### src/rtl/run_detector_mc.sv
// rtl/run_detector_mc.sv - multi-channel run-length detector with shared threshold/polarity
module run_detector_mc #(
    parameter int NCH   = 4,
    parameter int CNT_W = 4
) (
    input  logic                 clk,
    input  logic                 reset_n,
    input  logic                 in_valid,
    input  logic [NCH-1:0]       in_signal,
    input  logic                 cfg_we,
    input  logic [CNT_W-1:0]     cfg_threshold,
    input  logic                 cfg_polarity,
    output logic [NCH-1:0]       out_signal,
    output logic [NCH-1:0]       hit_pulse,
    output logic [NCH*CNT_W-1:0] run_len,
    output logic                 any_hit
);

    localparam logic [CNT_W-1:0] SAT = '1;

    logic [CNT_W-1:0] thr;
    logic             pol;
    logic [CNT_W-1:0] cnt [NCH];
    logic [NCH-1:0]   prev_out;

    always_ff @(posedge clk) begin
        if (!reset_n) begin
            thr      <= CNT_W'(2);
            pol      <= 1'b1;
            prev_out <= '0;
            for (int i = 0; i < NCH; i++) cnt[i] <= '0;
        end else begin
            prev_out <= out_signal;
            if (cfg_we) begin
                // New settings take effect on a clean slate so no run straddles two configs.
                thr <= cfg_threshold;
                pol <= cfg_polarity;
                for (int i = 0; i < NCH; i++) cnt[i] <= '0;
            end else if (in_valid) begin
                for (int i = 0; i < NCH; i++) begin
                    if (in_signal[i] == pol) begin
                        if (cnt[i] != SAT) cnt[i] <= cnt[i] + CNT_W'(1);
                    end else begin
                        cnt[i] <= '0;
                    end
                end
            end
        end
    end

    // Detection is a pure function of registered count and threshold.
    always_comb begin
        out_signal = '0;
        run_len    = '0;
        for (int i = 0; i < NCH; i++) begin
            out_signal[i]                  = (thr != '0) && (cnt[i] >= thr);
            run_len[i*CNT_W +: CNT_W]      = cnt[i];
        end
    end

    assign hit_pulse = out_signal & ~prev_out;
    assign any_hit   = |out_signal;

endmodule

### config.mk
export PLATFORM = asap7
export DESIGN_NAME = run_detector_mc
export DESIGN_NICKNAME = d
export VERILOG_FILES = /design/src/rtl/run_detector_mc.sv
export SDC_FILE = /design/constraint.sdc
export NUM_CORES = 1
export LEC_CHECK = 0
export ABC_AREA = 1
export BUFFER_PORTS_ARGS = -buffer_cell BUFx2_ASAP7_75t_R
export CELL_PAD_IN_SITES_DETAIL_PLACEMENT = 1
export CELL_PAD_IN_SITES_GLOBAL_PLACEMENT = 2
export CORE_MARGIN = 1
export CORE_UTILIZATION = 38
export CORNER = TC
export CTS_BUF_LIST = BUFx4_ASAP7_75t_R BUFx8_ASAP7_75t_R BUFx16f_ASAP7_75t_R
export DETAILED_ROUTE_END_ITERATION = 6
export PLACE_DENSITY = 0.88
export SYNTH_ARGS = -nofsm -noshare
export SYNTH_HDL_FRONTEND = slang
export SYNTH_SLANG_ARGS = --single-unit
### constraint.sdc
# times in ps, capacitances in fF
create_clock -name clk -period 406 [get_ports clk]
set_input_delay 81.2 -clock clk [delete_from_list [all_inputs] [get_ports clk]]
set_output_delay 81.2 -clock clk [all_outputs]
set_load 0.5 [all_outputs]
==> flow_metrics.env <==
export IMPL_status="completed"
export IMPL_crit_required_ps=325
export IMPL_drv_cap=0
export IMPL_clk_path_buf_depth=2
export IMPL_setup_viol=0
export IMPL_num_vias=1761
export IMPL_p_int_mw=0.142
export IMPL_ys_async_sr_fraction_pct=0
export IMPL_grt_use_total_pct=5.53
export IMPL_switchingPower_mw=0.0659
export IMPL_grt_pass1_vias=1778
export IMPL_sequentialPowerShare_pct=45.0
export IMPL_finalSetupTns_ps=0
export IMPL_die_area_sq_um=107
export IMPL_cts_tree="done"
export IMPL_io_pins=38
export IMPL_cp_end_kind="output port"
export IMPL_routabilityCongestion=0.511
export IMPL_finalHoldViolCount=0
export IMPL_areaGrowthSynthToFinish_pct=15.8
export IMPL_ant_nets=0
export IMPL_worstSetupPathType="reg2out"
export IMPL_hold_slack_ps=42.2
export IMPL_clock_sinks=25
export IMPL_cp_slowest_cell="DFFHQNx1"
export IMPL_clock_latency_ps=55
export IMPL_rsz0062_at_grt="no"
export IMPL_crit_buf_inv=3
export IMPL_grt_pass1_wl_um=787
export IMPL_wire_per_inst_um=1.50
export IMPL_power_mw=0.208
export IMPL_cp_arrival_ps=285
export IMPL_clk_pin_slew_ps=30
export IMPL_finalCritPeriodShare_pct=90.2
export IMPL_synth_nets=231
export IMPL_firstDrtPassIters=2
export IMPL_peakVddDrop_uv=1990
export IMPL_die_w_um=10.4
export IMPL_drc=0
export IMPL_finalNetCount=265
export IMPL_power_frac_clock_pct=26.4
export IMPL_io_buffer_count=37
export IMPL_worstPathMaxFanout=6
export IMPL_cp_common_cell="INVx1"
export IMPL_fin_skew_ps=2.97
export IMPL_synthCells=218
export IMPL_dieHeight_um=10.4
export IMPL_worst_pin_slew_ps=70.6
export IMPL_min_period_ps=366
export IMPL_core_area_sq_um=67.4
export IMPL_cts_setup_buffers=0
export IMPL_drive_gt1_share_pct=32.7
export IMPL_avgSynthCellArea_sq_um=0.122
export IMPL_drv_slew=0
export IMPL_ys_flop_type="DFFHQNx1"
export IMPL_power_density_nw_per_um2=6790
export IMPL_placed_area_sq_um=30.1
export IMPL_initialDrtViolationCount=25
export IMPL_synth_area_sq_um=26.5
export IMPL_start_kind="flop"
export IMPL_clockRootBuffer="BUFx4"
export IMPL_combPwrFrac_pct=28.7
export IMPL_critical_path_top_delay_family="flip-flops"
export IMPL_yosysSeqAreaShare_pct=27.5
export IMPL_ys_seq_elements=25
export IMPL_start_util_pct=39.3
export IMPL_cts_hold_buffers_added=0
export IMPL_cp_slowest_stage_delay_ps=76
export IMPL_globalRouteOverflowTotal=0
export IMPL_hp_class="in2reg"
export IMPL_rows=30
export IMPL_switching_share_pct=31.6
export IMPL_drt_total_wl_um=468
export IMPL_design_area_sq_um=30.7
export IMPL_vias_per_cell=5.66
export IMPL_yosysWarnings=1
export IMPL_cts_resized=0
export IMPL_synth_cell_types=30
export IMPL_max_freq_ghz=2.73
export IMPL_grt_max_degree=16
export IMPL_slew_headroom_pct=77.9
export IMPL_power_leakage_nw=26.3
export IMPL_n_antenna_cell=0
export IMPL_ctsHtreeMaxLevel=1
export IMPL_path_cells="INVx1 -> NOR2x1 -> AOI21x1 -> OAI21x1 -> NAND2x1 -> INVx1 -> BUFx2"
export IMPL_numCtsBuffers=3
export IMPL_dp_hpwl_um=393
[placed cells by master (no fill, tap or decap), types with 2 or more instances in the layout]
cell	count
NAND2x1	29
XOR2x2	10
BUFx2	37
OA21x2	2
XNOR2x2	9
INVx2	6
AO22x1	3
AND2x2	6
AOI21x1	14
NAND3x1	6
DFFHQNx1	25
NOR2x2	2
NOR2x1	31
BUFx4	3
AND3x1	5
OAI21x1	22
INVx1	29
[worst reg2reg max path, stage delays in order (launching register included)]
cell and delay, ps:
DFFHQNx1 83, XOR2x2 52, INVx1 17, OAI21x1 30
NOR2x1 21, NOR3x1 13
[power by group through the flow]
stage | sequential [mW] | combinational [mW] | clock, mW
3_3_place_gp | 0.0971 | 0.0598 | 0
5_1_grt | 0.0946 | 0.0633 | 0.0575
3_5_place_dp | 0.0971 | 0.0605 | 0
6_report | 0.0937 | 0.0597 | 0.0550
2_1_floorplan | 0.0943 | 0.0492 | 0
4_1_cts | 0.0938 | 0.0607 | 0.0556
[stage by stage]
stage               util [%]  cells  setup slack, ps
finish                  45.6    311             39.9
detailed placement      44.7    307              102
global placement        44.7    307              109
CTS                     45.6    311             37.1
floorplan                  -    218              142
global route            45.6    311             28.2
[worst paths after layout]
| check | slack, ps | cells past startpoint | endpoint | from |
|---|---|---|---|---|
| max | 40 | 7 | out_signal[0] | thr[2]$_SDFFE_PN0P_ |
| min | 42 | 3 | pol$_SDFFE_PN1P_ | cfg_polarity |
| max reg2reg | 179 | 5 | cnt[2][0]$_SDFFE_PP0P_ | pol$_SDFFE_PN1P_ |
| min reg2reg | 65 | 1 | cnt[0][2]$_SDFFCE_PN0P_ | cnt[0][2]$_SDFFCE_PN0P_ |
[Yosys cell counts (all sizes together) (2+ instances only)]
master | count | area share, %
AND2 | 7 | 2.5
AND3 | 5 | 1.7
AO22 | 3 | 1.5
AOI21 | 14 | 6.2
BUF | 8 | 3.3
DFFHQN | 25 | 28
INV | 36 | 6.4
NAND2 | 30 | 10
NAND3 | 6 | 3.6
NOR2 | 33 | 11
OA21 | 2 | 0.77
OAI21 | 22 | 9.7
XNOR2 | 9 | 5.4
XOR2 | 10 | 6.1
[layout make-up]
type | count | area, sq um
flip-flops and latches | 25 | 7.29
well taps | 60 | 1.75
clock buffers | 4 | 0.627
multi-input cells | 149 | 16.6
inverters | 36 | 1.71
fillers | 489 | 36.7
repair buffers | 37 | 2.70
[sequential cells by signal, summed over array words and instances, names as in the netlist]
register,count
thr,4
prev_out,4
pol,1
cnt,16
[kinds of logic after synthesis]
| kind of cell | Yosys count | synth area share, % |
|---|---|---|
| AOI/OAI and AO/OA | 45 | 20.3 |
| xor gates and xnor gates | 19 | 11.5 |
| DFF | 25 | 27.5 |
| buffers and inverters | 44 | 9.74 |
| and+or+nand+nor | 85 | 31.0 |
[routing by layer]
metal | vias up | routed length [um] | GRT usage, %
M5 | 0 | 16 | 1.97
M3 | 64 | 216 | 10.7
M1 | 743 | - | -
M6 | 0 | 0 | 0
M7 | - | 0 | 0
M4 | 20 | 26 | 1.52
M2 | 934 | 208 | 12.7
(Power assumes the default switching activity.)
